<file path="src/rtl/sd_drive_arbiter.sv">
// Round-robin arbiter sharing one user_io SD sector port between floppy drives A and B.
// One drive is granted per sector; strobes are routed to it and the byte count is checked.
module sd_drive_arbiter #(
  parameter int unsigned TIMEOUT_W  = 20,
  parameter int unsigned SECTOR_LEN = 512
) (
  input  logic        clk_sys,
  input  logic        res_n,
  input  logic [1:0]  req_rd,
  input  logic [1:0]  req_wr,
  input  logic [31:0] req_lba0,
  input  logic [31:0] req_lba1,
  input  logic [7:0]  drv_din0,
  input  logic [7:0]  drv_din1,
  output logic [1:0]  grant,
  output logic [1:0]  done,
  output logic [1:0]  err,
  output logic        busy,
  output logic [1:0]  drv_dout_strobe,
  output logic [1:0]  drv_din_strobe,
  output logic [31:0] sd_lba,
  output logic [1:0]  sd_rd,
  output logic [1:0]  sd_wr,
  output logic [7:0]  sd_din,
  input  logic        sd_ack,
  input  logic        sd_dout_strobe,
  input  logic        sd_din_strobe
);

  typedef enum logic [1:0] {StIdle, StReq, StXfer, StFin} state_e;

  state_e                 state_q, state_d;
  logic [1:0]             grant_q, grant_d;
  logic [31:0]            lba_q, lba_d;
  logic [1:0]             rd_q, rd_d;
  logic [1:0]             wr_q, wr_d;
  logic                   last_q, last_d;
  logic                   is_rd_q, is_rd_d;
  logic [9:0]             cnt_q, cnt_d;
  logic [TIMEOUT_W-1:0]   tmo_q, tmo_d;

  logic [1:0] pending;
  logic       sel;
  logic       xfer;
  logic       cnt_strobe;

  assign pending = req_rd | req_wr;
  // Single requester wins outright; on a tie the drive not served last wins.
  assign sel     = (pending == 2'b11) ? ~last_q : pending[1];
  assign xfer    = (state_q == StXfer);
  assign cnt_strobe = is_rd_q ? sd_dout_strobe : sd_din_strobe;

  always_ff @(posedge clk_sys or negedge res_n) begin
    if (!res_n) begin
      state_q <= StIdle;
      grant_q <= 2'b00;
      lba_q   <= 32'd0;
      rd_q    <= 2'b00;
      wr_q    <= 2'b00;
      last_q  <= 1'b1;
      is_rd_q <= 1'b0;
      cnt_q   <= 10'd0;
      tmo_q   <= '0;
    end else begin
      state_q <= state_d;
      grant_q <= grant_d;
      lba_q   <= lba_d;
      rd_q    <= rd_d;
      wr_q    <= wr_d;
      last_q  <= last_d;
      is_rd_q <= is_rd_d;
      cnt_q   <= cnt_d;
      tmo_q   <= tmo_d;
    end
  end

  always_comb begin
    state_d = state_q;
    grant_d = grant_q;
    lba_d   = lba_q;
    rd_d    = rd_q;
    wr_d    = wr_q;
    last_d  = last_q;
    is_rd_d = is_rd_q;
    cnt_d   = cnt_q;
    tmo_d   = tmo_q;
    done    = 2'b00;
    err     = 2'b00;
    unique case (state_q)
      StIdle: begin
        if (|pending) begin
          grant_d = sel ? 2'b10 : 2'b01;
          lba_d   = sel ? req_lba1 : req_lba0;
          is_rd_d = req_rd[sel];
          rd_d    = req_rd[sel] ? grant_d : 2'b00;
          wr_d    = req_rd[sel] ? 2'b00 : grant_d;
          last_d  = sel;
          cnt_d   = 10'd0;
          tmo_d   = '0;
          state_d = StReq;
        end
      end
      StReq: begin
        tmo_d = tmo_q + 1'b1;
        if (sd_ack) begin
          rd_d    = 2'b00;
          wr_d    = 2'b00;
          state_d = StXfer;
        end else if (&tmo_q) begin
          rd_d    = 2'b00;
          wr_d    = 2'b00;
          err     = grant_q;
          grant_d = 2'b00;
          state_d = StIdle;
        end
      end
      StXfer: begin
        if (cnt_strobe && (cnt_q != 10'h3ff)) begin
          cnt_d = cnt_q + 10'd1;
        end
        if (!sd_ack) begin
          state_d = StFin;
        end
      end
      StFin: begin
        if (cnt_q == 10'(SECTOR_LEN)) begin
          done = grant_q;
        end else begin
          err = grant_q;
        end
        grant_d = 2'b00;
        state_d = StIdle;
      end
      default: state_d = StIdle;
    endcase
  end

  assign grant           = grant_q;
  assign busy            = (state_q != StIdle);
  assign sd_lba          = lba_q;
  assign sd_rd           = rd_q;
  assign sd_wr           = wr_q;
  assign drv_dout_strobe = (xfer && sd_dout_strobe) ? grant_q : 2'b00;
  assign drv_din_strobe  = (xfer && sd_din_strobe) ? grant_q : 2'b00;
  assign sd_din          = grant_q[1] ? drv_din1 : (grant_q[0] ? drv_din0 : 8'd0);

endmodule

</file>
<file path="config.mk">
export PLATFORM = ihp-sg13g2
export DESIGN_NAME = sd_drive_arbiter
export DESIGN_NICKNAME = d
export VERILOG_FILES = /design/src/rtl/sd_drive_arbiter.sv
export SDC_FILE = /design/constraint.sdc
export NUM_CORES = 1
export LEC_CHECK = 0
export ABC_AREA = 1
export BUFFER_PORTS_ARGS = -buffer_cell sg13g2_buf_2
export CORE_MARGIN = 17
export CORE_UTILIZATION = 55
export DETAILED_ROUTE_END_ITERATION = 7
export HOLD_SLACK_MARGIN = 0.12
export PLACE_DENSITY_LB_ADDON = 0.25
export SLEW_MARGIN = 20
export SYNTH_ARGS = -nofsm -noshare
export SYNTH_HDL_FRONTEND = slang
export SYNTH_SLANG_ARGS = --single-unit
</file>
<file path="constraint.sdc">
create_clock -name clk_sys -period 3.74 [get_ports clk_sys]
set_input_delay 0.187 -clock clk_sys [delete_from_list [all_inputs] [get_ports clk_sys]]
set_output_delay 0.187 -clock clk_sys [all_outputs]
set_load 0.05 [all_outputs]
</file>
== Word level (Yosys, flattened, before mapping) ==
Cells that the tools add are included.
Cells by class
  bitwise operators: 2
  equal/unequal tests: 12
  add/sub/neg operators: 2
  multiplexer cells: 36
  reductions and logical operators: 16
  $lt $le $gt $ge: 1
Operators by type and width (count)
  20-bit one-hot mux with 2 select lines: 1
  2-bit two-way mux: 19
  32-bit two-way mux: 1
  20-bit by 1-bit adder with 20-bit output, second input constant: 1
  10-bit two-way mux: 2
  20-bit two-way mux: 1
  10-bit one-hot mux with 2 select lines: 1
  20-bit AND reduction: 1
  8-bit two-way mux: 2
  2-bit one-hot mux with 2 select lines: 3
  10-bit by 1-bit adder with 10-bit output, second input constant: 1
  10-bit equality test, second input constant: 1
  10-bit != test, second input constant: 1
  3-bit AND reduction: 3
  2-bit != test, second input constant: 4
  2-bit one-hot mux with 4 select lines: 1
  2-bit equality test, second input constant: 3
  2-bit one-hot mux with 3 select lines: 1
  2-bit nonzero test: 3
  1-bit two-way mux: 4
  2-bit AND reduction: 2
  4-bit AND reduction: 1
  1-bit logical AND: 3
  3-bit != test, second input constant: 1
  other kinds (8): 8
Word-level totals
  bits in registers: 72
  output and inout bits: 55
  word-level logic and storage cells: 78

== Longest topological paths before layout ==
Gate-level depths: netlist of the first run.
  word-level depth: 8
  gate-level depth with buffers: 20
  gate-level depth less buffers: 20

== Worst setup path after synthesis of the first run ==
No wires, ideal clock.
  path kind: register to output
  start: register tmo_q[1]
  end: output err[0]
  stages on the path, launching flop included: 12
  required time: 3553 ps
  data arrival time: 1802 ps
  slack: 1751 ps
  cells stage by stage: dfrbpq_1 nand2_2 nor3_2 nand4_1 nor3_2 nand3_1 nor3_2 nand3_1 nor3_2 nand3_1 nand2b_1 a21oi_1
Between the ends
  cells in the longest elaborated chain, start to end: 4
Ends and longest elaborated chain
  start: declaration: RTL line 40  | logic [TIMEOUT_W-1:0] tmo_q, tmo_d;
  start signal: assignment: RTL line 73  | tmo_q <= tmo_d;
  20-bit AND reduction: RTL line 109  | end else if (&tmo_q) begin
  2-bit two-way mux: RTL line 109
  2-bit two-way mux: RTL line 105  | if (sd_ack) begin
  2-bit one-hot mux with 2 select lines: RTL line 89  | unique case (state_q)
  end: declaration: RTL line 17  | output logic [1:0] err,
No other way between the ends.

== Worst setup path in the final report of the first run ==
  start: register tmo_q[1]
  end: output err[1]
Same word-level chain as after synthesis.

==> results of run 1 <==
worst max-delay path, delay by kind of cell (launching register included):
family,cells,cell delay [ps]
simple gates,10,1630
flops,1,190
buf+inv,1,160
compound gates,1,80
cells in the final DEF (no fill, tap or decap), drive strengths merged:
master,n
mux2,1
nand2,82
a21oi,58
or2,1
buf,198
nand3,14
nor3,16
dfrbpq,72
nand4,4
nor2,25
inv,96
nand2b,5
a22oi,33
nor4,2
dlygate4sd3,67
a21o,5
nor2b,2
o21ai,30
a221oi,2
cells in the mapped netlist:
cell | instances | area share
a21o_1 | 5 | 0.0096
a21oi_1 | 58 | 0.079
a221oi_1 | 2 | 0.0044
a22oi_1 | 33 | 0.054
buf_1 | 19 | 0.021
dfrbpq_1 | 72 | 0.53
inv_1 | 87 | 0.071
inv_2 | 1 | 0.0011
mux2_1 | 1 | 0.0027
nand2_1 | 78 | 0.085
nand2_2 | 4 | 0.0066
nand2b_1 | 5 | 0.0068
nand3_1 | 14 | 0.019
nand4_1 | 4 | 0.0066
nor2_1 | 24 | 0.026
nor2_2 | 1 | 0.0016
nor2b_1 | 2 | 0.0027
nor3_1 | 12 | 0.016
nor3_2 | 4 | 0.0098
nor4_1 | 2 | 0.0033
o21ai_1 | 30 | 0.041
or2_1 | 1 | 0.0014
where the power goes:
group          total [mW]  internal (mW)  switching (mW)
clock network       0.548          0.329           0.220
registers            1.50           1.39           0.112
logic                1.60          0.622           0.982
how the worst min path moves through the flow:
| stage | from | end | slack (ps) | cells past startpoint |
|---|---|---|---|---|
| 2_1_floorplan | tmo_q[9] | tmo_q[9] | 260 | 1 |
| 4_1_cts | req_rd[0] | sd_rd[0] | 130 | 5 |
| 3_3_place_gp | tmo_q[7] | tmo_q[7] | 280 | 1 |
| 5_1_grt | req_rd[0] | sd_rd[0] | 150 | 5 |
| 6_report | req_rd[0] | sd_rd[0] | 140 | 5 |
| 3_5_place_dp | sd_wr[1] | sd_wr[1] | 290 | 2 |
stage by stage:
| step | instance area, um2 | hold WS (ps) | worst slack (ps) | total power, mW |
|---|---|---|---|---|
| floorplan | 6650 | 264 | 1750 | 2.30 |
| global placement | 8080 | 280 | 1670 | 2.67 |
| detailed placement | 8080 | 286 | 1590 | 2.70 |
| CTS | 9610 | 126 | 1230 | 3.53 |
| global route | 9610 | 149 | 951 | 3.80 |
| finish | 9610 | 144 | 1150 | 3.65 |
per-layer routing:
| metal | track usage | up-vias |
|---|---|---|
| Metal5 | 0 | - |
| Metal4 | 0.0147 | 12 |
| Metal3 | 0.190 | 299 |
| Metal2 | 0.341 | 2057 |
| Metal1 | - | 2069 |
cell families (layout without fill, tap and decap cells):
| kind of cell | count (synthesis) | after routing |
|---|---|---|
| AOI/OAI and AO/OA | 128 | 128 |
| buffers and inverters | 107 | 361 |
| muxes | 1 | 1 |
| and+or+nand+nor | 151 | 151 |
| DFF | 72 | 72 |
registers in the layout, indices dropped and copies added, names as in the netlist:
name / count
tmo_q: 20
last_q: 1
sd_lba: 32
grant: 2
sd_rd: 2
is_rd_q: 1
sd_wr: 2
cnt_q: 10
state_q: 2
area by class of cell:
cell class	instances	area share
clock buffer	17	0.0408
clock inverter	8	0.00453
inverter	88	0.0500
multi-input combinational	280	0.260
sequential	72	0.367
timing repair buffer	248	0.277
==> reports/metrics.csv, run 1 <==
stage,metric,value,unit
sta,TNS Setup,0,ps
floorplan,die area,0.0207,mm2
power_and_ir_drop,Leak,220,nW
sta,period utilization,0.692,
critical_path,CP Launch Point,tmo_q[1],
floorplan,Row Count,28,
layout,post-layout util,0.830,
global_routing,number of global-route vias before repair,4356,
sta,max-fanout violation count,1,
sta,Final Hold Fails,0,
cts,clock slew at reported path FFs,30,ps
global_routing,antenna violations before repair,0,
route,iteration count of the initial detailed-routing pass,4,
cts,# Post-CTS Setup Buffers,0,
cts,post-CTS resize count,0,
layout,fraction of layout cells with a size suffix above 1,0.238,
yosys,Simple-Gate Fraction of Synth Area,0.186,
sta,"Setup violations, final",0,
route,DRC Markers,0,
hold_path,Hold Crit Class,in2reg,
cts,Skew-Pair Late Insertion Delay,340,ps
layout,final net count,796,
floorplan,tap cells,0,
route,Initial DRC Count,407,
global_routing,global-route wire length before repair,29900,um
cts,# hold bufs at CTS,67,
yosys,compound-gate portion of the synthesized area,0.188,
sta,Rel. slew slack,0.883,
sta,Tmin final,2590,ps
floorplan,Initial Utilization,0.574,
critical_path,"Arr. time, crit path",2400,ps
layout,multi-input logic area,0.00250,mm2
critical_path,crit start category,flip-flop,
floorplan,boundary pin count,144,
global_routing,largest net degree at the start of global routing,17,
critical_path,CP Data Required Time,3550,ps
critical_path,R2R depth,11,
power_and_ir_drop,Worst VDD drop,5980,uV
yosys,Post-Synthesis Cells,459,
global_routing,GR Overflow Total,0,
route,DRT Metal2 WL,9450,um
route,WL Metal4,1920,um
layout,register area,0.00353,mm2
critical_path,CP peak stage delay,210,ps
route,DR top layer,Metal5,
critical_path,CP endpoint,err[1],
yosys,#FFs+latches synth,72,
floorplan,Core ar.,0.0116,mm2
yosys,XOR/XNOR Fraction of Synth Area,0,
route,Final ANT Viol Nets,0,
route,average wire per standard cell,27.6,um
placement,Final HPWL DP,11900,um
route,Metal3 Wirelength,8240,um
route,Avg Vias per Cell,6.22,
critical_path,FF-to-FF setup slack,1380,ps
critical_path,Worst Path Max Fanout,5,
layout,fill count,370,
critical_path,crit path cell chain,"nand2_2, nor3_2, nand4_1, nor3_2, nand3_1, nor3_2, nand3_1, nor3_2, nand3_1, nand2b_1, a21oi_1, buf_2",
sta,fmax,386,MHz
layout,Antenna diodes,0,
status,outcome,finished with violations,
cts,CTS tree,built,
critical_path,reg-to-reg startpoint,last_q,
yosys,Post-Syn Area,0.00665,mm2
placement,I/O Buffers,143,
layout,Area Overhead vs Synth,44.6,%
sta,RSZ-0062 raised after global routing,false,
power_and_ir_drop,Cell Pwr Density,380,mW/mm2
yosys,mux contribution to synthesized area,0.00273,
route,DRT Wirelength,19600,um
cts,H-tree levels,4,
sta,Fin Clk Skew,7.76,ps
status,failing checks,max-fanout violations,
placement,Placed Instances,621,
floorplan,die height,144,um
yosys,syn_area_per_cell,14.5,um2
critical_path,Critical Path End Type,primary output,
yosys,main combinational cell family by area after synthesis,compound AO/OA/AOI/OAI gates,
route,DR vias,4437,
cts,clock sinks,72,
run,max_cap viols,0,
critical_path,reg2reg end,sd_lba[31],
placement,routability cong.,0.580,
global_routing,Tot GR Track Use,0.132,
yosys,Netlist cell types,22,
critical_path,cell mode on critical path,nor3_2,
cts,Num CTS Buffers,17,
yosys,register area share after synthesis,0.531,
yosys,Synth warnings,1,
layout,Layout Cells excl Fill,713,
floorplan,Die Span X,144,um
yosys,"Net Count, Synth",548,
sta,Least-Margin Pin Slew,293,ps
sta,Final Max Slew Viols,0,
cts,CTS Root Cell,buf_4,
critical_path,critical path type,reg2out,
cts,CTS Buffer Depth,2,
critical_path,slowest library cell on the worst path,nand4_1,
(Power assumes the default switching activity.)
==> inputs of run 2 (changes only) <==
--- a/config.mk
+++ b/config.mk
@@ -5,10 +5,10 @@
 export SDC_FILE = /design/constraint.sdc
 export NUM_CORES = 1
 export LEC_CHECK = 0
-export ABC_AREA = 1
+export ABC_AREA = 0
 export BUFFER_PORTS_ARGS = -buffer_cell sg13g2_buf_2
 export CORE_MARGIN = 17
-export CORE_UTILIZATION = 55
+export CORE_UTILIZATION = 48
 export DETAILED_ROUTE_END_ITERATION = 7
 export HOLD_SLACK_MARGIN = 0.12
 export PLACE_DENSITY_LB_ADDON = 0.25
==> constraint.sdc (replaced) <==
create_clock -name clk_sys -period 2.22 [get_ports clk_sys]
set_input_delay 0.111 -clock clk_sys [delete_from_list [all_inputs] [get_ports clk_sys]]
set_output_delay 0.111 -clock clk_sys [all_outputs]
set_load 0.05 [all_outputs]
==> run 2 against run 1 <==
  * Register-to-register slack got worse by 1100 ps
  * Critical path type is now in2reg
  * Sequential power increased by 75%
  * Core utilization decreased by 15 points
  * Clock power increased by 68%
  * Largest cell class unchanged
  * Synthesized area increased by 15%
  * Clock skew about the same
  * Sequential share of layout area decreased by 2.6 points
  * Wire length decreased by 1.5%
  * The run still ends with max-fanout violations unresolved
==> reports/metrics.csv, run 2 <==
stage,metric,value,unit
status,outcome,finished with violations,
status,failing checks,max-fanout violations,
cts,post-CTS resize count,0,
yosys,Synth warnings,1,
sta,Final Max Slew Viols,0,
critical_path,crit path cell chain,"dlygate4sd3_1, buf_2, or2_1, a22oi_1, buf_2, buf_1, mux2_1, dlygate4sd3_1, mux2_1",
sta,max-fanout violation count,1,
global_routing,number of global-route vias before repair,4185,
global_routing,grt Metal2 use,0.268,
floorplan,Initial Utilization,0.503,
sta,Least-Margin Pin Slew,403,ps
yosys,Post-Syn Area,0.00764,mm2
cts,# hold bufs at CTS,71,
yosys,Synth top cells by count,"dfrbpq_1 (72), mux2_1 (72), inv_1 (37), o21ai_1 (29), nor2_1 (28)",
run,max_cap viols,0,
global_routing,Tot GR Track Use,0.103,
cts,CTS Root Cell,buf_4,
global_routing,antenna violations before repair,0,
hold_path,Hold Crit Class,in2reg,
placement,routability cong.,0.593,
global_routing,GR Overflow Total,0,
route,Final ANT Viol Nets,0,
cts,CTS tree,built,
route,WL Metal4,681,um
floorplan,die height,160,um
floorplan,boundary pin count,144,
cts,# Post-CTS Setup Buffers,0,
cts,clock sinks,72,
sta,Final Hold Fails,0,
route,iteration count of the initial detailed-routing pass,4,
critical_path,Worst Path Max Fanout,8,
route,Avg Vias per Cell,6.18,
floorplan,tap cells,0,
sta,Fin Clk Skew,7.58,ps
yosys,register area share after synthesis,0.461,
placement,DP Area,0.00876,mm2
critical_path,"Arr. time, crit path",2260,ps
global_routing,largest net degree at the start of global routing,17,
yosys,#FFs+latches synth,72,
floorplan,Core ar.,0.0152,mm2
layout,final net count,760,
floorplan,Die Span X,160,um
floorplan,Row Count,32,
critical_path,CP Data Required Time,2440,ps
critical_path,Top delay family on crit path,buffers and inverters,
sta,fmax,489,MHz
layout,max reg flops,32,
sta,TNS Setup,0,ps
global_routing,global-route wire length before repair,29800,um
yosys,Netlist cell types,31,
yosys,synth top area cells,"dfrbpq_1 (46%), mux2_1 (17%), a22oi_1 (3.8%)",
cts,Num CTS Buffers,17,
critical_path,slowest library cell on the worst path,dlygate4sd3_1,
sta,"Setup violations, final",0,
placement,Placed Instances,581,
route,DRT Metal2 WL,10300,um
sta,Tmin final,2040,ps
yosys,"Net Count, Synth",529,
critical_path,critical path type,in2reg,
yosys,ys flop type,dfrbpq_1,
cts,H-tree levels,4,
route,Initial DRC Count,255,
critical_path,CP peak stage delay,390,ps
critical_path,Buf/Inv on CP,5,
cts,CTS Buffer Depth,2,
global_routing,Metal3 Usage GRT,0.154,
layout,Antenna diodes,0,
layout,Area Overhead vs Synth,35.5,%
sta,Rel. slew slack,0.839,
cts,Skew-Pair Late Insertion Delay,340,ps
yosys,syn_area_per_cell,17.4,um2
placement,I/O Buffers,143,
layout,"commonest non-fill, non-tap cell in the layout",buf_2,
sta,period utilization,0.921,
yosys,Synth top area share,0.461,
power_and_ir_drop,Cell Pwr Density,586,mW/mm2
route,DRC Markers,0,
route,Metal3 Wirelength,8330,um
yosys,Post-Synthesis Cells,440,
layout,Layout Cells excl Fill,677,
route,DR vias,4185,
route,DRT Wirelength,19400,um
critical_path,Critical Path End Type,flip-flop,
yosys,leading area contributor after synthesis,dfrbpq_1,
power_and_ir_drop,Leak,389,nW
critical_path,crit start category,input port,
route,average wire per standard cell,28.6,um
cts,clock slew at reported path FFs,40,ps
global_routing,Metal4 usage in global routing,0.00387,
placement,Final HPWL DP,13600,um
sta,RSZ-0062 raised after global routing,false,
layout,fin area,0.0104,mm2
global_routing,global routing's busiest layer,Metal2,
layout,fraction of layout cells with a size suffix above 1,0.245,
floorplan,die area,0.0257,mm2
power_and_ir_drop,Worst VDD drop,10700,uV
layout,"leading cell types in the layout, fill and taps excluded","buf_2 (145), mux2_1 (72), dfrbpq_1 (72)",
## run 2: cell count changes after synthesis, sizes merged, moves of 7 or more
cell,delta
nand2,-55
nor4,+7
a21oi,-47
and4,+7
buf,+18
mux2,+71
and3,+9
inv,-51
## run 2: where the power goes
group	internal [mW]	switching (mW)	total, mW
combinational	1.03	1.49	2.53
clock	0.554	0.366	0.920
sequential	2.38	0.238	2.62
## run 2: area by class of cell
class	instances	area, um2
flip-flops and latches	72	3530
fillers	688	4860
inverters	37	201
multi-input cells	294	3480
clock inverters	8	43.5
repair buffers	249	2710
clock buffers	17	392
## run 2: kinds of logic (layout without fill, tap and decap cells)
| family | count (synthesis) | count (layout) | share of synthesized area |
|---|---|---|---|
| simple gates | 145 | 145 | 0.181 |
| compound gates | 77 | 77 | 0.103 |
| buf+inv | 74 | 311 | 0.0836 |
| mux | 72 | 72 | 0.171 |
| flops | 72 | 72 | 0.461 |
## run 2: tightest hold or removal path: cells and delay by family
kind                   cells  cell delay (ps)
and+or+nand+nor            1               90
buffers and inverters      1               80
AOI/OAI and AO/OA          2              220
## run 2: routing by layer
layer   share of wire  vias to the layer above
Metal1              -                     2077
Metal5              0                        -
Metal2           0.53                     1974
Metal3           0.43                      134
Metal4          0.035                        0
## run 2: through the flow
step	setup WS, ps	utilization	hold WS [ps]	power, mW
4_1_cts	303	0.681	166	6.02
6_report	176	0.681	196	6.07
3_3_place_gp	776	0.576	298	4.86
2_1_floorplan	782	-	208	4.37
3_5_place_dp	711	0.576	304	4.92
5_1_grt	152	0.681	166	6.33
## run 2: final timing paths
kind | slack (ps) | cells after the start | startpoint | endpoint
worst min-delay path | 200 | 4 | req_wr[1] | last_q
max in group asynchronous | 1130 | 5 | res_n | tmo_q[11]
worst max register to register | 270 | 7 | last_q | sd_lba[3]
min in group asynchronous | 380 | 2 | res_n | sd_lba[16]
worst max-delay path | 180 | 9 | req_rd[0] | sd_lba[3]
worst min register to register | 320 | 1 | tmo_q[5] | tmo_q[5]
==> inputs of run 3 (changes only) <==
--- a/config.mk
+++ b/config.mk
@@ -7,6 +7,7 @@
 export LEC_CHECK = 0
 export ABC_AREA = 0
 export BUFFER_PORTS_ARGS = -buffer_cell sg13g2_buf_2
+export CORE_ASPECT_RATIO = 1.25
 export CORE_MARGIN = 17
 export CORE_UTILIZATION = 48
 export DETAILED_ROUTE_END_ITERATION = 7
==> run 3 against run 2 <==
  * The run still ends with max-fanout violations unresolved
  * Clock skew decreased by 3.5 ps
  * Core utilization decreased by 0.35 points
  * Die area increased by 0.21%
  * Global-route usage decreased by 0.30 points
==> reports/metrics.csv, run 3 (same netlist as run 2, synthesis figures left out) <==
stage,metric,value,unit
status,outcome,finished with violations,
status,failing checks,max-fanout violations,
critical_path,Critical Path End Type,flip-flop,
cts,# Post-CTS Setup Buffers,0,
sta,period utilization,0.892,
layout,multi-input logic area,0.00348,mm2
global_routing,Tot GR Track Use,0.100,
global_routing,global-route wire length before repair,29100,um
critical_path,CP Data Required Time,2440,ps
layout,Antenna diodes,0,
layout,final net count,760,
cts,clock slew at reported path FFs,30,ps
global_routing,number of global-route vias before repair,4159,
critical_path,critical path type,in2reg,
critical_path,Worst Path Max Fanout,8,
cts,clock sinks,72,
run,max_cap viols,0,
sta,Fin Clk Skew,4.09,ps
cts,Num CTS Buffers,17,
sta,final setup margin,240,ps
power_and_ir_drop,Worst VDD drop,6590,uV
floorplan,Core ar.,0.0153,mm2
layout,max reg flops,32,
sta,Final Hold Fails,0,
critical_path,CP peak stage delay,390,ps
route,Avg Vias per Cell,6.13,
cts,CTS tree,built,
hold_path,Hold Crit Class,in2reg,
layout,register area,0.00353,mm2
floorplan,Initial Utilization,0.500,
floorplan,Die Span X,147,um
hold_path,hold depth,5,
cts,CTS Root Cell,buf_4,
sta,Tmin final,1980,ps
floorplan,die height,175,um
layout,"commonest non-fill, non-tap cell in the layout",buf_2,
route,Initial DRC Count,235,
sta,Least-Margin Pin Slew,386,ps
route,Final ANT Viol Nets,0,
critical_path,crit start category,input port,
sta,Final Max Slew Viols,0,
sta,TNS Setup,0,ps
route,DRT Wirelength,18700,um
layout,post-layout util,0.677,
route,DR vias,4152,
critical_path,R2R depth,7,
sta,max-fanout violation count,1,
placement,Place WS,786,ps
global_routing,antenna violations before repair,0,
route,iteration count of the initial detailed-routing pass,4,
floorplan,die area,0.0257,mm2
layout,"leading cell types in the layout, fill and taps excluded","buf_2 (143), mux2_1 (72), dfrbpq_1 (72)",
sta,WHS,242,ps
route,average wire per standard cell,27.6,um
critical_path,slowest library cell on the worst path,dlygate4sd3_1,
cts,Skew-Pair Late Insertion Delay,340,ps
floorplan,tap cells,0,
sta,"Setup violations, final",0,
global_routing,largest net degree at the start of global routing,17,
sta,RSZ-0062 raised after global routing,false,
floorplan,boundary pin count,144,
layout,Area Overhead vs Synth,35.4,%
power_and_ir_drop,Cell Pwr Density,585,mW/mm2
floorplan,Row Count,36,
critical_path,"Arr. time, crit path",2200,ps
power_and_ir_drop,Leak,396,nW
layout,fill count,691,
cts,post-CTS resize count,0,
cts,H-tree levels,4,
placement,Final HPWL DP,12600,um
route,DRC Markers,0,
layout,fraction of layout cells with a size suffix above 1,0.242,
power_and_ir_drop,Tot Pwr,6.06,mW
critical_path,crit path cell chain,"dlygate4sd3_1, buf_2, or2_1, a22oi_1, buf_1, buf_1, mux2_1, dlygate4sd3_1, mux2_1",
global_routing,GR Overflow Total,0,
placement,I/O Buffers,143,
placement,routability cong.,0.592,
cts,CTS Buffer Depth,2,
sta,Rel. slew slack,0.846,
sta,fmax,505,MHz
run 3: changes by cell type in the layout (fill, tap and decap cells not counted):
cell	previous run	this run
buf_1	33	35
buf_2	145	143
run 3: what timing repair did:
action	CTS	global route
setup endpoints to repair	0	0
endpoints found under the hold margin	41	0
hold buffers	71	0
run 3: final cells by class:
cell class,instances,area share
timing repair buffer,249,0.262
multi-input combinational,294,0.336
clock buffer,17,0.0379
inverter,37,0.0195
clock inverter,8,0.00421
sequential,72,0.341
run 3: worst paths after layout:
path                                     start    endpoint  slack (ps)
worst max-delay path                 req_rd[0]  sd_lba[28]         240
worst min-delay path            sd_dout_strobe    cnt_q[6]         240
worst max register to register          last_q  sd_lba[28]         330
worst min register to register        cnt_q[9]    cnt_q[9]         320
max in group asynchronous                res_n   tmo_q[15]        1300
min in group asynchronous                res_n   sd_lba[8]         390
run 3: through the flow:
step           cells  cell area, um2
2_1_floorplan    440            7640
3_3_place_gp     581            8760
3_5_place_dp     581            8760
4_1_cts          677           10400
5_1_grt          677           10400
6_report         677           10400
run 3: metal layers:
layer   wire length (um)  GRT usage  vias to the layer above  share of wire
Metal4               891    0.00213                        0          0.048
Metal2              9530      0.255                     1918           0.51
Metal5                 0          0                        -              0
Metal1                 -          -                     2081              -
Metal3              8280      0.154                      153           0.44
run 3: report_power, final:
group	switching [mW]	internal [mW]
logic	1.50	1.04
registers	0.237	2.38
clock network	0.351	0.554
run 3: critical path: cells and delay by family:
kind,cells,cell delay [ps]
buffers and inverters,5,1390
muxes,2,330
AOI/OAI and AO/OA,1,210
and+or+nand+nor,1,140
